$ cat src/rtl/cog_ram_loader_if.sv
// Hub read handshake plus cog RAM port B write bus used by the coginit loader.
interface cog_ram_loader_if #(
    parameter int unsigned AW = 9,
    parameter int unsigned HW = 14
);
    logic          hub_req;
    logic [HW-1:0] hub_addr;
    logic          hub_ack;
    logic [31:0]   hub_data;
    logic          bena;
    logic          bw;
    logic [AW-1:0] ba;
    logic [31:0]   bd;

    modport master (
        output hub_req, hub_addr, bena, bw, ba, bd,
        input  hub_ack, hub_data
    );

    modport slave (
        input  hub_req, hub_addr, bena, bw, ba, bd,
        output hub_ack, hub_data
    );
endinterface

$ cat src/rtl/cog_ram_loader.sv
// Coginit load path: copies LONGS longs from hub memory into cog RAM port B,
// starting at cog address 0. All outputs are registered.
module cog_ram_loader #(
    parameter int unsigned LONGS = 496,
    parameter int unsigned AW    = 9,
    parameter int unsigned HW    = 14
) (
    input  logic            clk,
    input  logic            nres,
    input  logic            start,
    input  logic            abort,
    input  logic [HW-1:0]   hub_ptr,
    output logic            busy,
    output logic            done,
    cog_ram_loader_if.master bus
);

    typedef enum logic [1:0] {StIdle, StReq, StWrite, StDone} state_e;

    state_e        state_q, state_d;
    logic [HW-1:0] base_q, base_d;
    logic [AW-1:0] cnt_q, cnt_d;

    logic          busy_d, done_d, hub_req_d, bena_d;
    logic [HW-1:0] hub_addr_d;
    logic [AW-1:0] ba_d;
    logic [31:0]   bd_d;

    logic last;
    assign last = (cnt_q == AW'(LONGS - 1));

    // State register.
    always_ff @(posedge clk or negedge nres) begin
        if (!nres) begin
            state_q <= StIdle;
        end else begin
            state_q <= state_d;
        end
    end

    // Next state plus base/count bookkeeping.
    always_comb begin
        state_d = state_q;
        base_d  = base_q;
        cnt_d   = cnt_q;
        case (state_q)
            StIdle: begin
                if (start) begin
                    state_d = StReq;
                    base_d  = hub_ptr;
                    cnt_d   = '0;
                end
            end
            StReq: begin
                // abort wins over a coincident ack; the acked data is dropped
                if (abort) begin
                    state_d = StIdle;
                end else if (bus.hub_ack) begin
                    state_d = StWrite;
                end
            end
            StWrite: begin
                if (abort) begin
                    state_d = StIdle;
                end else if (last) begin
                    state_d = StDone;
                end else begin
                    state_d = StReq;
                    cnt_d   = cnt_q + AW'(1);
                end
            end
            StDone: begin
                state_d = StIdle;
            end
            default: begin
                state_d = StIdle;
            end
        endcase
    end

    // Output values for the coming cycle, derived from the next state.
    always_comb begin
        busy_d     = (state_d == StReq) || (state_d == StWrite);
        hub_req_d  = (state_d == StReq);
        hub_addr_d = base_d + HW'(cnt_d);
        bena_d     = (state_d == StWrite);
        ba_d       = bena_d ? cnt_d : '0;
        // StWrite is only entered from an acked StReq, so hub_data is valid here
        bd_d       = bena_d ? bus.hub_data : '0;
        done_d     = (state_d == StDone);
    end

    // Datapath and registered outputs.
    always_ff @(posedge clk or negedge nres) begin
        if (!nres) begin
            base_q       <= '0;
            cnt_q        <= '0;
            busy         <= 1'b0;
            done         <= 1'b0;
            bus.hub_req  <= 1'b0;
            bus.hub_addr <= '0;
            bus.bena     <= 1'b0;
            bus.bw       <= 1'b0;
            bus.ba       <= '0;
            bus.bd       <= '0;
        end else begin
            base_q       <= base_d;
            cnt_q        <= cnt_d;
            busy         <= busy_d;
            done         <= done_d;
            bus.hub_req  <= hub_req_d;
            bus.hub_addr <= hub_addr_d;
            bus.bena     <= bena_d;
            bus.bw       <= bena_d;
            bus.ba       <= ba_d;
            bus.bd       <= bd_d;
        end
    end

endmodule

$ cat src/flat_wrapper.sv
// flat-port wrapper written by rule: the top's interface ports become plain ports
module cog_ram_loader_flat 
#(
    parameter int unsigned LONGS = 496,
    parameter int unsigned AW    = 9,
    parameter int unsigned HW    = 14
)
  (clk, nres, start, abort, hub_ptr, busy, done, bus_hub_req, bus_hub_addr, bus_bena, bus_bw, bus_ba, bus_bd, bus_hub_ack, bus_hub_data);
  cog_ram_loader_if #(.AW(AW), .HW(HW)) bus_i ();
  input  logic clk;
  input  logic nres;
  input  logic start;
  input  logic abort;
  input  logic [HW-1:0] hub_ptr;
  output logic busy;
  output logic done;
  output wire logic [$bits(bus_i.hub_req)-1:0] bus_hub_req;
  output wire logic [$bits(bus_i.hub_addr)-1:0] bus_hub_addr;
  output wire logic [$bits(bus_i.bena)-1:0] bus_bena;
  output wire logic [$bits(bus_i.bw)-1:0] bus_bw;
  output wire logic [$bits(bus_i.ba)-1:0] bus_ba;
  output wire logic [$bits(bus_i.bd)-1:0] bus_bd;
  input wire logic [$bits(bus_i.hub_ack)-1:0] bus_hub_ack;
  input wire logic [$bits(bus_i.hub_data)-1:0] bus_hub_data;
  assign bus_hub_req = bus_i.hub_req;
  assign bus_hub_addr = bus_i.hub_addr;
  assign bus_bena = bus_i.bena;
  assign bus_bw = bus_i.bw;
  assign bus_ba = bus_i.ba;
  assign bus_bd = bus_i.bd;
  assign bus_i.hub_ack = bus_hub_ack;
  assign bus_i.hub_data = bus_hub_data;
  cog_ram_loader #(.LONGS(LONGS), .AW(AW), .HW(HW)) u_core (.clk(clk), .nres(nres), .start(start), .abort(abort), .hub_ptr(hub_ptr), .busy(busy), .done(done), .bus(bus_i));
endmodule
$ cat config.mk
export PLATFORM = ihp-sg13g2
export DESIGN_NAME = cog_ram_loader_flat
export DESIGN_NICKNAME = d
export VERILOG_FILES = /design/src/rtl/cog_ram_loader_if.sv /design/src/rtl/cog_ram_loader.sv /design/src/flat_wrapper.sv
export SDC_FILE = /design/constraint.sdc
export NUM_CORES = 1
export LEC_CHECK = 0
export BUFFER_PORTS_ARGS = -buffer_cell sg13g2_buf_2
export CAP_MARGIN = 25
export CORE_UTILIZATION = 29
export CTS_BUF_LIST = sg13g2_buf_4 sg13g2_buf_8 sg13g2_buf_16
export DETAILED_ROUTE_END_ITERATION = 10
export GPL_TIMING_DRIVEN = 0
export PLACE_DENSITY_LB_ADDON = 0.12
export SLEW_MARGIN = 10
export SYNTH_ARGS = -nofsm -noshare
export SYNTH_HDL_FRONTEND = slang
export SYNTH_SLANG_ARGS = --single-unit
export TNS_END_PERCENT = 30
$ cat constraint.sdc
create_clock -name clk -period 2 [get_ports clk]
set_input_delay 0.2 -clock clk [delete_from_list [all_inputs] [get_ports clk]]
set_output_delay 0.2 -clock clk [all_outputs]
set_load 0.01 [all_outputs]
$ cat ihp-sg13g2_excerpts/config.mk
# From ihp-sg13g2/config.mk (excerpt)
# A value set with ?= is a default, which the design's own settings replace.
export DONT_USE_CELLS += \
sg13g2_lgcp_1 \
sg13g2_sighold \
sg13g2_slgcp_1 \
sg13g2_dfrbp_2
export MIN_ROUTING_LAYER    ?= Metal2
export MAX_ROUTING_LAYER    ?= Metal5
$ cat ihp-sg13g2_excerpts/tech.lef
# From ihp-sg13g2/lef/sg13g2_tech.lef (excerpt)
LAYER Metal2
  TYPE ROUTING ;
  DIRECTION VERTICAL ;
  PITCH 0.48 ;
  WIDTH 0.20 ;
END Metal2
LAYER Metal3
  TYPE ROUTING ;
  DIRECTION HORIZONTAL ;
  PITCH 0.42 ;
  WIDTH 0.20 ;
END Metal3
LAYER Metal4
  TYPE ROUTING ;
  DIRECTION VERTICAL ;
  PITCH 0.48 ;
  WIDTH 0.20 ;
END Metal4
LAYER Metal5
  TYPE ROUTING ;
  DIRECTION HORIZONTAL ;
  PITCH 0.42 ;
  WIDTH 0.20 ;
END Metal5
# From ihp-sg13g2/lef/sg13g2_stdcell.lef (excerpt)
SITE CoreSite
  CLASS CORE ;
  SIZE 0.48 BY 3.78 ;
END CoreSite
$ cat ihp-sg13g2_excerpts/setRC.tcl
# From ihp-sg13g2/setRC.tcl (excerpt)
# Resistance in kohm and capacitance in pF, per um of wire. Final timing uses extracted values instead.
set_layer_rc -layer Metal2 -resistance 2.53519E-03 -capacitance 1.69121E-04
set_layer_rc -layer Metal3 -resistance 1.54329E-03 -capacitance 1.82832E-04
set_layer_rc -layer Metal4 -resistance 6.31424E-04 -capacitance 1.66454E-04
set_layer_rc -layer Metal5 -resistance 6.84051E-04 -capacitance 8.57431E-05
set_wire_rc -signal -resistance 2.07259E-03 -capacitance 1.73072E-04
set_wire_rc -clock -resistance 2.48603E-03 -capacitance 1.44812E-04
$ cat ihp-sg13g2_excerpts/cells.lib
/* Parts of the Liberty data used for synthesis and timing (excerpt, values as in the source). It
   holds, for a selection of cell families, the type with the most instances after synthesis (run
   1). It also covers part of the worst setup path after layout (run 1). Some of that path's arcs
   have their delay table, with only the index points near the path's slews and loads. Of an arc's
   conditions, only those that set its delay on the path are kept. Everything else is left out. */
/* ihp-sg13g2/lib/sg13g2_stdcell_typ_1p20V_25C.lib */
library (sg13g2_stdcell_typ_1p20V_25C) {
  delay_model : table_lookup;
  capacitive_load_unit (1,pf);
  leakage_power_unit : "1pW";
  time_unit : "1ns";
  voltage_unit : "1V";
  nom_temperature : 25;
  nom_voltage : 1.2;
  operating_conditions (sg13g2_stdcell_typ_1p20V_25C) {
    process : 1;
    temperature : 25;
    voltage : 1.2;
  }
  lu_table_template (TIMING_DELAY_7x7ds1) {
    variable_1 : input_net_transition;
    variable_2 : total_output_net_capacitance;
  }
  cell (sg13g2_a21oi_1) {
    area : 9.072;
    cell_leakage_power : 114.477;
    pin (Y) {
      direction : "output";
      function : "!((A1*A2)+B1)";
    }
    pin (A1) {
      direction : "input";
      capacitance : 0.00301392;
    }
    pin (A2) {
      direction : "input";
      capacitance : 0.00304949;
    }
    pin (B1) {
      direction : "input";
      capacitance : 0.00287829;
    }
  }
  cell (sg13g2_a22oi_1) {
    area : 10.8486;
    pin (Y) {
      direction : "output";
      function : "!((A1*A2)+(B1*B2))";
      timing () {
        related_pin : "A1";
        timing_sense : negative_unate;
        timing_type : combinational;
        when : "(A2 * B1)";
        cell_fall (TIMING_DELAY_7x7ds1) {
          index_1 ("0.0186, 0.0966");
          index_2 ("0.001, 0.0234");
          values ( \
            "0.0444888, 0.13967", \
            "0.0760862, 0.181709" \
          );
        }
      }
    }
    pin (A1) {
      direction : "input";
      capacitance : 0.00310361;
    }
    pin (A2) {
      direction : "input";
      capacitance : 0.00309569;
    }
    pin (B1) {
      direction : "input";
      capacitance : 0.00303787;
    }
    pin (B2) {
      direction : "input";
      capacitance : 0.00301539;
    }
  }
  cell (sg13g2_and2_1) {
    area : 9.072;
    cell_leakage_power : 137.61;
    pin (X) {
      direction : "output";
      function : "(A*B)";
    }
    pin (A) {
      direction : "input";
      capacitance : 0.00254256;
    }
    pin (B) {
      direction : "input";
      capacitance : 0.00253612;
    }
  }
  cell (sg13g2_buf_8) {
    area : 23.5872;
    pin (X) {
      direction : "output";
      function : "A";
      timing () {
        related_pin : "A";
        timing_sense : positive_unate;
        timing_type : combinational;
        cell_rise (TIMING_DELAY_7x7ds1) {
          index_1 ("0.0186, 0.0966");
          index_2 ("0.001, 0.1872, 0.312");
          values ( \
            "0.0558704, 0.128711, 0.172578", \
            "0.0936785, 0.167695, 0.211413" \
          );
        }
      }
    }
    pin (A) {
      direction : "input";
      capacitance : 0.00856578;
    }
  }
  cell (sg13g2_dfrbpq_1) {
    area : 48.9888;
    cell_leakage_power : 510.516;
    pin (Q) {
      direction : "output";
      function : "IQ";
      timing () {
        related_pin : "CLK";
        timing_sense : non_unate;
        timing_type : rising_edge;
        cell_rise (TIMING_DELAY_7x7ds1) {
          index_1 ("0.0186, 0.0966, 0.174");
          index_2 ("0.001, 0.0234");
          values ( \
            "0.156312, 0.221556", \
            "0.193883, 0.259702", \
            "0.219552, 0.28525" \
          );
        }
      }
    }
    pin (CLK) {
      direction : "input";
      capacitance : 0.00276968;
    }
    pin (D) {
      direction : "input";
      capacitance : 0.00141962;
    }
    pin (RESET_B) {
      direction : "input";
      capacitance : 0.00508666;
    }
    ff (IQ,IQN) {
      clear : "RESET_B'";
      clocked_on : "CLK";
      next_state : "D";
    }
  }
  cell (sg13g2_mux2_2) {
    area : 19.9584;
    pin (X) {
      direction : "output";
      function : "(!S*A0)+(S*A1)";
      timing () {
        related_pin : "S";
        timing_sense : positive_unate;
        timing_type : combinational;
        when : "(!A0 * A1)";
        cell_rise (TIMING_DELAY_7x7ds1) {
          index_1 ("0.174, 0.3294");
          index_2 ("0.001, 0.0468");
          values ( \
            "0.152754, 0.232461", \
            "0.191936, 0.275266" \
          );
        }
      }
    }
    pin (A0) {
      direction : "input";
      capacitance : 0.00277208;
    }
    pin (A1) {
      direction : "input";
      capacitance : 0.00287527;
    }
    pin (S) {
      direction : "input";
      capacitance : 0.00504218;
    }
  }
  cell (sg13g2_nand2_1) {
    area : 7.2576;
    cell_leakage_power : 81.2456;
    pin (Y) {
      direction : "output";
      function : "!(A*B)";
    }
    pin (A) {
      direction : "input";
      capacitance : 0.00288593;
    }
    pin (B) {
      direction : "input";
      capacitance : 0.00297812;
    }
  }
  cell (sg13g2_nand3_1) {
    area : 9.072;
    pin (Y) {
      direction : "output";
      function : "!(A*B*C)";
      timing () {
        related_pin : "B";
        timing_sense : negative_unate;
        timing_type : combinational;
        cell_fall (TIMING_DELAY_7x7ds1) {
          index_1 ("0.0966, 0.174");
          index_2 ("0.001, 0.0234");
          values ( \
            "0.0793009, 0.223065", \
            "0.0964369, 0.254611" \
          );
        }
      }
    }
    pin (A) {
      direction : "input";
      capacitance : 0.00287977;
    }
    pin (B) {
      direction : "input";
      capacitance : 0.00300949;
    }
    pin (C) {
      direction : "input";
      capacitance : 0.00297917;
    }
  }
  cell (sg13g2_xnor2_1) {
    area : 14.5152;
    cell_leakage_power : 194.767;
    pin (Y) {
      direction : "output";
      function : "!(A^B)";
      timing () {
        related_pin : "A";
        timing_sense : positive_unate;
        timing_type : combinational;
        when : "B";
        cell_fall (TIMING_DELAY_7x7ds1) {
          index_1 ("0.0966, 0.174, 0.3294");
          index_2 ("0.001, 0.0234");
          values ( \
            "0.106734, 0.203694", \
            "0.130174, 0.227612", \
            "0.163839, 0.262362" \
          );
        }
      }
    }
    pin (A) {
      direction : "input";
      capacitance : 0.00562179;
    }
    pin (B) {
      direction : "input";
      capacitance : 0.00508831;
    }
  }
}
# The excerpt's cells in the synthesized netlist (run 1)
# synth_cells_by_type
cell_type	count	total_area_um2
dfrbpq_1	84	4115.1
and2_1	47	426.4
xnor2_1	16	232.2
a21oi_1	16	145.2
nand2_1	14	101.6
nand3_1	10	90.7
a22oi_1	6	65.1
mux2_2	4	79.8
buf_8	3	70.8
other types (26)	124	1319.1
total	324	6645.9

# Cell delays on the worst setup path of the routed design (run 1)
# With extracted wires. A load is pins plus wire; the timer also models wire resistance, so a delay can differ from the table's value at that load.
# layout_launch
kind	reg2reg
launch_clk_at_ns	0.2918
# layout_path_arcs
cell_type	pins	edge_in_out	wire_delay_in_ns	input_transition_ns	output_load_pF	cell_delay_ns	out_arrival_ns
dfrbpq_1	CLK to Q	rise to rise	0.0000	0.0295	0.0090	0.1848	0.4766
buf_8	A to X	rise to rise	0.0000	0.0462	0.0385	0.0836	0.5602
nand2_2	B to Y	rise to fall	0.0009	0.0325	0.0199	0.0798	0.6410
nor4_2	B to Y	fall to rise	0.0002	0.0773	0.0157	0.2138	0.8549
mux2_2	S to X	rise to rise	0.0004	0.1883	0.0095	0.1712	1.0265
buf_8	A to X	rise to rise	0.0001	0.0412	0.0194	0.0740	1.1006
a22oi_1	A1 to Y	rise to fall	0.0003	0.0239	0.0062	0.0690	1.1699
nand3b_1	A_N to Y	fall to fall	0.0001	0.0752	0.0160	0.1915	1.3614
a22oi_1	A2 to Y	fall to rise	0.0003	0.1534	0.0163	0.2019	1.5636
a21oi_2	A2 to Y	rise to fall	0.0003	0.1696	0.0153	0.1229	1.6868
o21ai_1	A1 to Y	fall to rise	0.0003	0.0763	0.0136	0.1775	1.8646
nand3_1	B to Y	rise to fall	0.0002	0.1647	0.0104	0.1600	2.0248
xnor2_1	A to Y	fall to fall	0.0001	0.1193	0.0031	0.1228	2.1477
# layout_capture
arrival_time_ns	2.1477
required_ns	2.1742
slack_ns	0.0265

==> results of run 1 <==
-- timing repair --
item,in CTS,in global routing
endpoints found under the setup margin,10,9
setup buffers,19,22
pin swaps,11,19
resized for setup,18,15
-- Yosys cell counts, drive strengths merged --
library cell	instances
a21o	9
a21oi	17
a221oi	9
a22oi	6
and2	49
and3	2
and4	1
buf	15
dfrbpq	84
inv	14
mux2	16
nand2	15
nand2b	5
nand3	10
nand3b	1
nand4	7
nor2	14
nor2b	6
nor3	2
nor4	4
o21ai	11
or2	5
or3	1
or4	1
xnor2	16
xor2	4
-- worst max path at each step --
stage / to / slack, ps / depth (start not counted)
global route: u_core.bus.hub_addr[11]$_DFF_PN0_ / -130 / 12
global placement: u_core.bus.hub_addr[13]$_DFF_PN0_ / -230 / 12
floorplan: u_core.bus.hub_addr[13]$_DFF_PN0_ / 160 / 12
CTS: u_core.bus.hub_addr[11]$_DFF_PN0_ / 7 / 12
finish: u_core.bus.hub_addr[11]$_DFF_PN0_ / 30 / 12
detailed placement: u_core.bus.hub_addr[12]$_DFF_PN0_ / -610 / 15
-- sequential cells by signal, indices dropped and copies added (netlist names) --
signal and flops:
u_core.base_q 14, u_core.bus.hub_addr 14, u_core.bus.bd 32, u_core.cnt_q 9
u_core.state_q 2, u_core.busy 1, u_core.bus.ba 9, u_core.bus.bena 1
u_core.done 1, u_core.bus.hub_req 1
-- cell type report --
class / count / area share, %
Sequential cell: 84 / 45.4
Buffer: 15 / 1.88
Multi-Input combinational cell: 211 / 25.8
Timing Repair Buffer: 174 / 17.0
Clock buffer: 17 / 8.26
Inverter: 14 / 0.880
Clock inverter: 12 / 0.720
-- cells by family after synthesis --
| logic type | after synthesis |
|---|---|
| multiplexers | 16 |
| AO/OA/AOI/OAI | 52 |
| XOR/XNOR | 20 |
| buffers and inverters | 29 |
| flip-flops | 84 |
| AND/OR/NAND/NOR | 123 |
-- where the power goes --
group / switching [uW] / total [uW] / internal (uW)
Clock: 565 / 1780 / 1210
Combinational: 267 / 529 / 262
Sequential: 36.0 / 2550 / 2520
Total: 869 / 4860 / 3990
-- metal layers --
layer | share of wire, % | vias to the layer above | wire, um
Metal2 | 50 | 1335 | 7570
Metal3 | 49 | 42 | 7340
Metal5 | 0 | - | 0
Metal4 | 0.92 | 0 | 138
Metal1 | - | 1576 | -
-- per-stage QoR --
step           utilization [%]  total power, uW  hold slack [ps]
6_report                  40.8             4860             47.4
5_1_grt                   40.8             5030             10.7
4_1_cts                   39.8             4890             27.6
3_5_place_dp              35.2             3070              333
3_3_place_gp              34.4             3050              323
2_1_floorplan                -             2840              287
-- critical path, cell delays in order, from the launching register on --
cell      delay (ps)
dfrbpq_1         180
buf_8             80
nand2_2           80
nor4_2           210
mux2_2           170
buf_8             70
a22oi_1           70
nand3b_1         190
a22oi_1          200
a21oi_2          120
o21ai_1          180
nand3_1          160
xnor2_1          120
==> flow_metrics.env, run 1 <==
export IMPL_outcome="finished with violations"
export IMPL_violations="max-fanout violations"
export IMPL_hold_path_endpoint="u_core.bus.bd[26]$_DFF_PN0_"
export IMPL_reg2reg_setup_slack_ps=30
export IMPL_cts_made_buffers=17
export IMPL_post_place_ws_ps=-613
export IMPL_rsz0062_at_grt="yes"
export IMPL_synthTopCellsByArea="dfrbpq_1 62%, and2_1 6.4%, xnor2_1 3.5%"
export IMPL_seqCellArea_mm2=0.00412
export IMPL_synth_compound_area_share_pct=8.57
export IMPL_synthesis_nets=375
export IMPL_placed_area_mm2=0.00782
export IMPL_min_from="bus_hub_data[26]"
export IMPL_core_mm2=0.0222
export IMPL_hold_path_class="in2reg"
export IMPL_io_pins=111
export IMPL_initial_core_util_pct=29.9
export IMPL_fin_setup_tns_ps=0
export IMPL_die_w_um=186
export IMPL_slew_headroom_pct=78.3
export IMPL_use_metal4_pct=0.0772
export IMPL_busiest_layer="Metal2"
export IMPL_wl_per_cell_um=28.6
export IMPL_cts_tree="done"
export IMPL_required_ps=2170
export IMPL_yosysTopAreaCell="dfrbpq_1"
export IMPL_drtPass1Iterations=4
export IMPL_drv_fanout=1
export IMPL_clk_latency_ps=300
export IMPL_use_metal2_pct=13.7
export IMPL_antenna_found_initial=0
export IMPL_synthMuxAreaShare_pct=4.48
export IMPL_final_area_mm2=0.00907
export IMPL_path_max_fanout=7
export IMPL_fin_crit_sh_pct=98.7
export IMPL_gp_congestion=0.464
export IMPL_crit_path_start_kind="flop"
export IMPL_num_vias=2953
export IMPL_cts_sinks=84
export IMPL_fin_cells=527
export IMPL_htreeDepth=4
export IMPL_dieArea_mm2=0.0347
export IMPL_ys_ff_latch=84
export IMPL_syn_area_mm2=0.00665
export IMPL_diodes=0
export IMPL_rows=39
export IMPL_yosysUniqueCellTypes=35
export IMPL_fill_cells=1372
export IMPL_io_buffers=110
export IMPL_avgSynthCellArea_um2=20.5
export IMPL_place_hpwl_mm=11.2
export IMPL_drc_errors=0
export IMPL_fmax_ghz=0.507
export IMPL_finalSetupViolations=0
export IMPL_ir_drop_uv=21400
export IMPL_final_cell_mix="118 x buf_2, 80 x dfrbpq_1, 64 x buf_1, 47 x and2_1, 24 x inv_1"
export IMPL_cts_clk_slew_worst_paths_ps=30
export IMPL_cellPowerDensity_mw_per_mm2=536
export IMPL_drv_slew=0
export IMPL_avgViaCountPerCell=5.60
export IMPL_grt_overflow=0
export IMPL_drt_wl_total_mm=15.1
export IMPL_crit_arrival_ps=2150
export IMPL_yosysWarnings=1
export IMPL_worst_setup_path_type="reg2reg"
export IMPL_multiInputGateArea_mm2=0.00234
export IMPL_min_period_ps=1970
export IMPL_grt_total_usage_pct=5.77
export IMPL_yosys_area_share_simple_pct=17.1
export IMPL_clock_path_buffers=2
export IMPL_first_global_vias=3080
export IMPL_n_tap_cell=0
export IMPL_syn_inst=324
export IMPL_worstRegToRegCells=12
export IMPL_skew_ps=6.30
export IMPL_worstHoldPathCells=2
export IMPL_grt_util_metal3_pct=9.66
export IMPL_drt_initial_drc_count=134
export IMPL_grt_pass1_wl_mm=21.8
export IMPL_fin_ws_ps=26.5
export IMPL_leakage_uw=0.880
export IMPL_final_antenna_net_count=0
export IMPL_synth_comb_area_leader="simple AND/OR/NAND/NOR gates"
export IMPL_maxCapViolations=0
export IMPL_timing_critical_path_from="u_core.state_q[1]$_DFF_PN0_"
export IMPL_synth_top_area_share_pct=61.9
export IMPL_placed_cells=458
export IMPL_final_common_cell="buf_2"
export IMPL_cts_hold_buffers_added=0
export IMPL_area_growth_pct=36.5
export IMPL_r2r_start="u_core.state_q[1]$_DFF_PN0_"
export IMPL_worstMarginPinSlew_ps=545
export IMPL_crit_path_end_kind="flop"
export IMPL_synthXorXnorAreaFrac_pct=4.37
export IMPL_hold_viol=0
export IMPL_r2r_end="u_core.bus.hub_addr[11]$_DFF_PN0_"
export IMPL_die_h_um=186
export IMPL_drive_gt1_share_pct=31.9
export IMPL_grt_max_degree=17
export IMPL_yosysSeqAreaShare_pct=61.9
export IMPL_final_nets=568
export IMPL_root_buffer="buf_8"
(Power assumes the default switching activity.)
==> run 2, diff against run 1 <==
==> constraint.sdc (replaced) <==
create_clock -name clk -period 1.75 [get_ports clk]
set_input_delay 0.175 -clock clk [delete_from_list [all_inputs] [get_ports clk]]
set_output_delay 0.175 -clock clk [all_outputs]
set_load 0.01 [all_outputs]
==> flow_metrics.env, run 2 (synthesis results as in run 1) <==
export IMPL_drt_wl_total_mm=14.7
export IMPL_diodes=0
export IMPL_crit_arrival_ps=2140
export IMPL_root_buffer="buf_8"
export IMPL_final_cell_mix="119 x buf_2, 76 x dfrbpq_1, 59 x buf_1, 47 x and2_1, 24 x inv_1"
export IMPL_final_antenna_net_count=0
export IMPL_n_tap_cell=0
export IMPL_final_nets=575
export IMPL_path_max_fanout=7
export IMPL_swShare_pct=17.6
export IMPL_crit_path_end_kind="flop"
export IMPL_core_mm2=0.0222
export IMPL_required_ps=1920
export IMPL_wl_per_cell_um=27.5
export IMPL_intPower_uw=4580
export IMPL_clk_latency_ps=290
export IMPL_drt_initial_drc_count=124
export IMPL_worst_setup_path_type="reg2reg"
export IMPL_hold_path_class="in2reg"
export IMPL_worstMarginPinSlew_ps=285
export IMPL_placed_cells=458
export IMPL_maxCapViolations=0
export IMPL_clock_path_buffers=2
export IMPL_hold_viol=0
export IMPL_first_global_vias=3107
export IMPL_initial_core_util_pct=29.9
export IMPL_die_h_um=186
export IMPL_switchingPower_uw=981
export IMPL_clockPowerShare_pct=36.3
export IMPL_skew_ps=4.88
export IMPL_drtPass1Iterations=4
export IMPL_ir_drop_uv=5580
export IMPL_combPwrFrac_pct=11.3
export IMPL_num_vias=2941
export IMPL_io_buffers=110
export IMPL_seqPwrFrac_pct=52.4
export IMPL_cellPowerDensity_mw_per_mm2=601
export IMPL_grt_pass1_wl_mm=21.8
export IMPL_io_pins=111
export IMPL_outcome="finished with violations"
export IMPL_cts_clk_slew_worst_paths_ps=30
export IMPL_fmax_ghz=0.508
export IMPL_drv_slew=0
export IMPL_drv_fanout=1
export IMPL_slew_headroom_pct=88.6
export IMPL_rsz0062_at_grt="yes"
export IMPL_top_register="u_core.bus.bd"
export IMPL_fin_crit_sh_pct=113
export IMPL_leakage_uw=0.874
export IMPL_hold_ws_ps=28.7
export IMPL_cts_tree="done"
export IMPL_area_growth_pct=39.1
export IMPL_final_common_cell="buf_2"
export IMPL_cts_made_buffers=17
export IMPL_rows=39
export IMPL_largestRegisters="u_core.bus.bd x32, u_core.base_q x14, u_core.bus.hub_addr x14"
export IMPL_violations="max-fanout violations, negative setup slack"
export IMPL_finalSetupViolations=8
export IMPL_grt_max_degree=17
export IMPL_grt_total_usage_pct=5.66
export IMPL_grt_overflow=0
export IMPL_drc_errors=0
export IMPL_largest_reg_flops=32
export IMPL_htreeDepth=4
export IMPL_dieArea_mm2=0.0347
export IMPL_gp_congestion=0.469
export IMPL_cts_sinks=84
export IMPL_die_w_um=186
export IMPL_antenna_found_initial=0
export IMPL_crit_path_start_kind="flop"
export IMPL_fin_ws_ps=-220
export IMPL_fin_cells=534
export IMPL_drive_gt1_share_pct=32.8
export IMPL_avgViaCountPerCell=5.51
export IMPL_min_period_ps=1970
export IMPL_place_hpwl_mm=11.1
==> run 2: repair_timing <==
| action | in CTS | in global routing |
|---|---|---|
| hold endpoints to repair | 4 | 7 |
| hold buffers | 4 | 7 |
| setup endpoints to repair | 15 | 42 |
| setup buffers | 29 | 9 |
| pin swaps | 23 | 17 |
| resized for setup | 24 | 10 |
==> run 2: cell type report <==
cell class	count	area [um^2]
Buffer	15	172
Timing Repair Buffer	181	1690
Clock buffer	17	749
Multi-Input combinational cell	211	2360
Inverter	14	79.8
Fill cell	1367	13000
Sequential cell	84	4130
Clock inverter	12	65.3
==> run 2: final timing paths <==
path,slack (ps),cells after the start,end,start
hold reg to reg,340,1,u_core.base_q[13]$_DFF_PN0_,u_core.base_q[13]$_DFF_PN0_
max in group asynchronous,920,4,u_core.base_q[9]$_DFF_PN0_,nres
setup reg to reg,-220,13,u_core.bus.hub_addr[13]$_DFF_PN0_,u_core.state_q[1]$_DFF_PN0_
hold / removal,30,2,u_core.bus.bd[19]$_DFF_PN0_,bus_hub_data[19]
setup / recovery,-220,13,u_core.bus.hub_addr[13]$_DFF_PN0_,u_core.state_q[1]$_DFF_PN0_
min in group asynchronous,230,2,u_core.cnt_q[4]$_DFF_PN0_,nres
==> run 2: worst max-delay path, cell delays in order, from the launching register on <==
cell and delay [ps]:
dfrbpq_2 180, buf_8 80, and2_2 120, nand3_1 120
a221oi_1 240, a21oi_1 120, a221oi_1 200, buf_4 170
a22oi_1 80, buf_1 90, a21o_1 110, a221oi_1 130
o21ai_1 100, xor2_1 110
==> run 2: per-layer routing <==
metal / GRT usage [%] / part of all wire (%) / vias to the layer above / wire [um]
Metal1: - / - / 1584 / -
Metal2: 13.3 / 51 / 1321 / 7420
Metal3: 9.61 / 48 / 36 / 7090
Metal4: 0.0386 / 0.98 / 0 / 143
Metal5: 0 / 0 / - / 0
==> run 2: through the flow <==
step                      util, %  worst slack (ps)  setup TNS (ps)  total power [uW]  cell area, um^2
final                        41.6              -220           -1320              5560             9250
after global routing         41.6              -353           -2440              5760             9250
after CTS                    40.7              -200            -917              5600             9040
after detailed placement     35.2              -770           -6130              3510             7830
after global placement       34.4              -455           -2930              3490             7650
after floorplan                 -             -5.75           -5.75              3250             6660
==> run 2: power by group through the flow <==
| stage | combinational [uW] | sequential (uW) | clock (uW) |
|---|---|---|---|
| final | 629 | 2920 | 2020 |
| after global routing | 697 | 2930 | 2130 |
| after CTS | 622 | 2920 | 2060 |
| after detailed placement | 571 | 2940 | 0 |
| after global placement | 546 | 2940 | 0 |
| after floorplan | 284 | 2960 | 0 |
==> run 3, diff against run 2 <==
==> constraint.sdc (replaced) <==
create_clock -name clk -period 2.02 [get_ports clk]
set_input_delay 0.202 -clock clk [delete_from_list [all_inputs] [get_ports clk]]
set_output_delay 0.202 -clock clk [all_outputs]
set_load 0.01 [all_outputs]
==> flow_metrics.env, run 3 (synthesis results as in run 1) <==
export IMPL_critical_path_cell_count=14
export IMPL_antenna_found_initial=0
export IMPL_final_common_cell="buf_2"
export IMPL_drv_slew=0
export IMPL_fmax_ghz=0.514
export IMPL_worstMarginPinSlew_ps=524
export IMPL_dieArea_mm2=0.0347
export IMPL_root_buffer="buf_8"
export IMPL_drt_initial_drc_count=155
export IMPL_cts_tree="done"
export IMPL_hold_path_class="in2reg"
export IMPL_clock_path_buffers=2
export IMPL_violations="max-fanout violations"
export IMPL_first_global_vias=3039
export IMPL_busiest_layer="Metal2"
export IMPL_crit_chain="buf_8, nand2_2, nor4_2, mux2_2, buf_8, a22oi_1, nand3b_1, buf_1, buf_1, a221oi_1, nor4_2, a21o_1, o21ai_1, xor2_1"
export IMPL_grt_overflow=0
export IMPL_finalSetupViolations=0
export IMPL_largestRegisters="u_core.bus.bd x32, u_core.base_q x14, u_core.bus.hub_addr x14"
export IMPL_drv_fanout=1
export IMPL_largest_reg_flops=32
export IMPL_gp_congestion=0.464
export IMPL_switchingPower_uw=860
export IMPL_area_growth_pct=35.9
export IMPL_use_metal4_pct=0.0772
export IMPL_wl_per_cell_um=28.8
export IMPL_use_metal2_pct=13.5
export IMPL_swShare_pct=17.9
export IMPL_fill_cells=1367
export IMPL_rows=39
export IMPL_clk_latency_ps=300
export IMPL_clockPowerShare_pct=36.7
export IMPL_fin_cells=520
export IMPL_die_h_um=186
export IMPL_worst_setup_path_type="reg2reg"
export IMPL_drt_wl_total_mm=15.0
export IMPL_io_buffers=110
export IMPL_htreeDepth=4
export IMPL_cp_top_family="simple AND/OR/NAND/NOR gates"
export IMPL_multiInputGateArea_mm2=0.00234
export IMPL_skew_ps=6.77
export IMPL_grt_max_degree=17
export IMPL_worst_path_buf_inv=4
export IMPL_worstHoldPathCells=2
export IMPL_maxCapViolations=0
export IMPL_final_cell_mix="115 x buf_2, 78 x dfrbpq_1, 59 x buf_1, 47 x and2_1, 23 x inv_1"
export IMPL_cts_hold_buffers_added=0
export IMPL_slew_headroom_pct=79.1
export IMPL_combPwrFrac_pct=10.7
export IMPL_top_register="u_core.bus.bd"
export IMPL_min_period_ps=1950
export IMPL_fin_setup_tns_ps=0
export IMPL_slowest_stage="mux2_2"
export IMPL_seqCellArea_mm2=0.00413
export IMPL_grt_pass1_wl_mm=21.6
export IMPL_required_ps=2200
export IMPL_crit_arrival_ps=2120
export IMPL_finish_utilization_pct=40.6
export IMPL_diodes=0
export IMPL_crit_path_end_kind="flop"
export IMPL_slowest_delay_ps=230
export IMPL_fin_crit_sh_pct=96.3
export IMPL_cts_made_buffers=17
export IMPL_cts_sinks=84
export IMPL_leakage_uw=0.885
export IMPL_grt_total_usage_pct=5.70
export IMPL_hold_viol=0
export IMPL_cts_clk_slew_worst_paths_ps=30
export IMPL_drc_errors=0
export IMPL_rsz0062_at_grt="yes"
export IMPL_final_antenna_net_count=0
export IMPL_num_vias=2924
export IMPL_final_nets=561
export IMPL_ir_drop_uv=17800
export IMPL_drtPass1Iterations=4
export IMPL_drive_gt1_share_pct=32.7
export IMPL_worstRegToRegCells=14
export IMPL_n_tap_cell=0
export IMPL_place_hpwl_mm=11.2
export IMPL_crit_path_start_kind="flop"
export IMPL_die_w_um=186
export IMPL_intPower_uw=3950
export IMPL_seqPwrFrac_pct=52.5
export IMPL_cellPowerDensity_mw_per_mm2=533
export IMPL_initial_core_util_pct=29.9
export IMPL_placed_cells=458
export IMPL_io_pins=111
export IMPL_path_max_fanout=7
export IMPL_grt_util_metal3_pct=9.65
export IMPL_outcome="finished with violations"
export IMPL_core_mm2=0.0222
export IMPL_avgViaCountPerCell=5.62
run 3: cell count changes in the layout (fill, tap and decap cells not counted), sizes merged:
cell / previous run / this run
dlygate4sd3: 11 / 0
buf: 202 / 199
run 3: worst reg2reg max path: stages, from the launching register on:
cell      delay (ps)
dfrbpq_1         180
buf_8             80
nand2_2           80
nor4_2           210
mux2_2           230
buf_8             80
a22oi_1           90
nand3b_1         130
buf_1             90
buf_1             70
a221oi_1          90
nor4_2           170
a21o_1           140
o21ai_1           70
xor2_1           110
run 3: stage by stage:
step / setup WS [ps] / power [uW] / area [um^2] / hold slack [ps]
after CTS: 0.972 / 4840 / 8760 / 29.6
after global placement: -217 / 3020 / 7640 / 323
after floorplan: 185 / 2810 / 6650 / 289
after detailed placement: -595 / 3040 / 7820 / 333
final: 74.0 / 4810 / 9030 / 48.5
after global routing: -90.6 / 4970 / 9030 / 12.7
run 3: worst paths after layout:
kind,from,endpoint,slack (ps)
worst max-delay path,u_core.state_q[1]$_DFF_PN0_,u_core.bus.hub_addr[13]$_DFF_PN0_,70
worst min-delay path,bus_hub_data[26],u_core.bus.bd[26]$_DFF_PN0_,50
worst max register to register,u_core.state_q[1]$_DFF_PN0_,u_core.bus.hub_addr[13]$_DFF_PN0_,70
worst min register to register,u_core.base_q[13]$_DFF_PN0_,u_core.base_q[13]$_DFF_PN0_,330
max in group asynchronous,nres,u_core.base_q[1]$_DFF_PN0_,1130
min in group asynchronous,nres,u_core.bus.hub_addr[12]$_DFF_PN0_,270
run 3: layer usage:
layer / vias to the layer above / wire (um)
Metal1: 1564 / -
Metal2: 1315 / 7380
Metal3: 45 / 7350
Metal4: 0 / 229
Metal5: - / 0
run 3: power by group through the flow:
stage               clock network (uW)  registers, uW  logic (uW)
finish                            1770           2530         517
global route                      1860           2540         575
CTS                               1800           2530         514
detailed placement                   0           2550         496
global placement                     0           2550         471
floorplan                            0           2570         245
run 3: what timing repair did:
| item | 4_1_cts | 5_1_grt |
|---|---|---|
| setup buffers | 10 | 24 |
| resized for setup | 15 | 18 |
| setup endpoints to repair | 9 | 6 |
| pin swaps | 8 | 18 |
run 3: cell type report:
class | instances | share of cell area (%)
Buffer | 15 | 1.89
Sequential cell | 84 | 45.7
Timing Repair Buffer | 167 | 16.5
Multi-Input combinational cell | 211 | 26.0
Inverter | 14 | 0.904
Clock inverter | 12 | 0.723
Clock buffer | 17 | 8.30
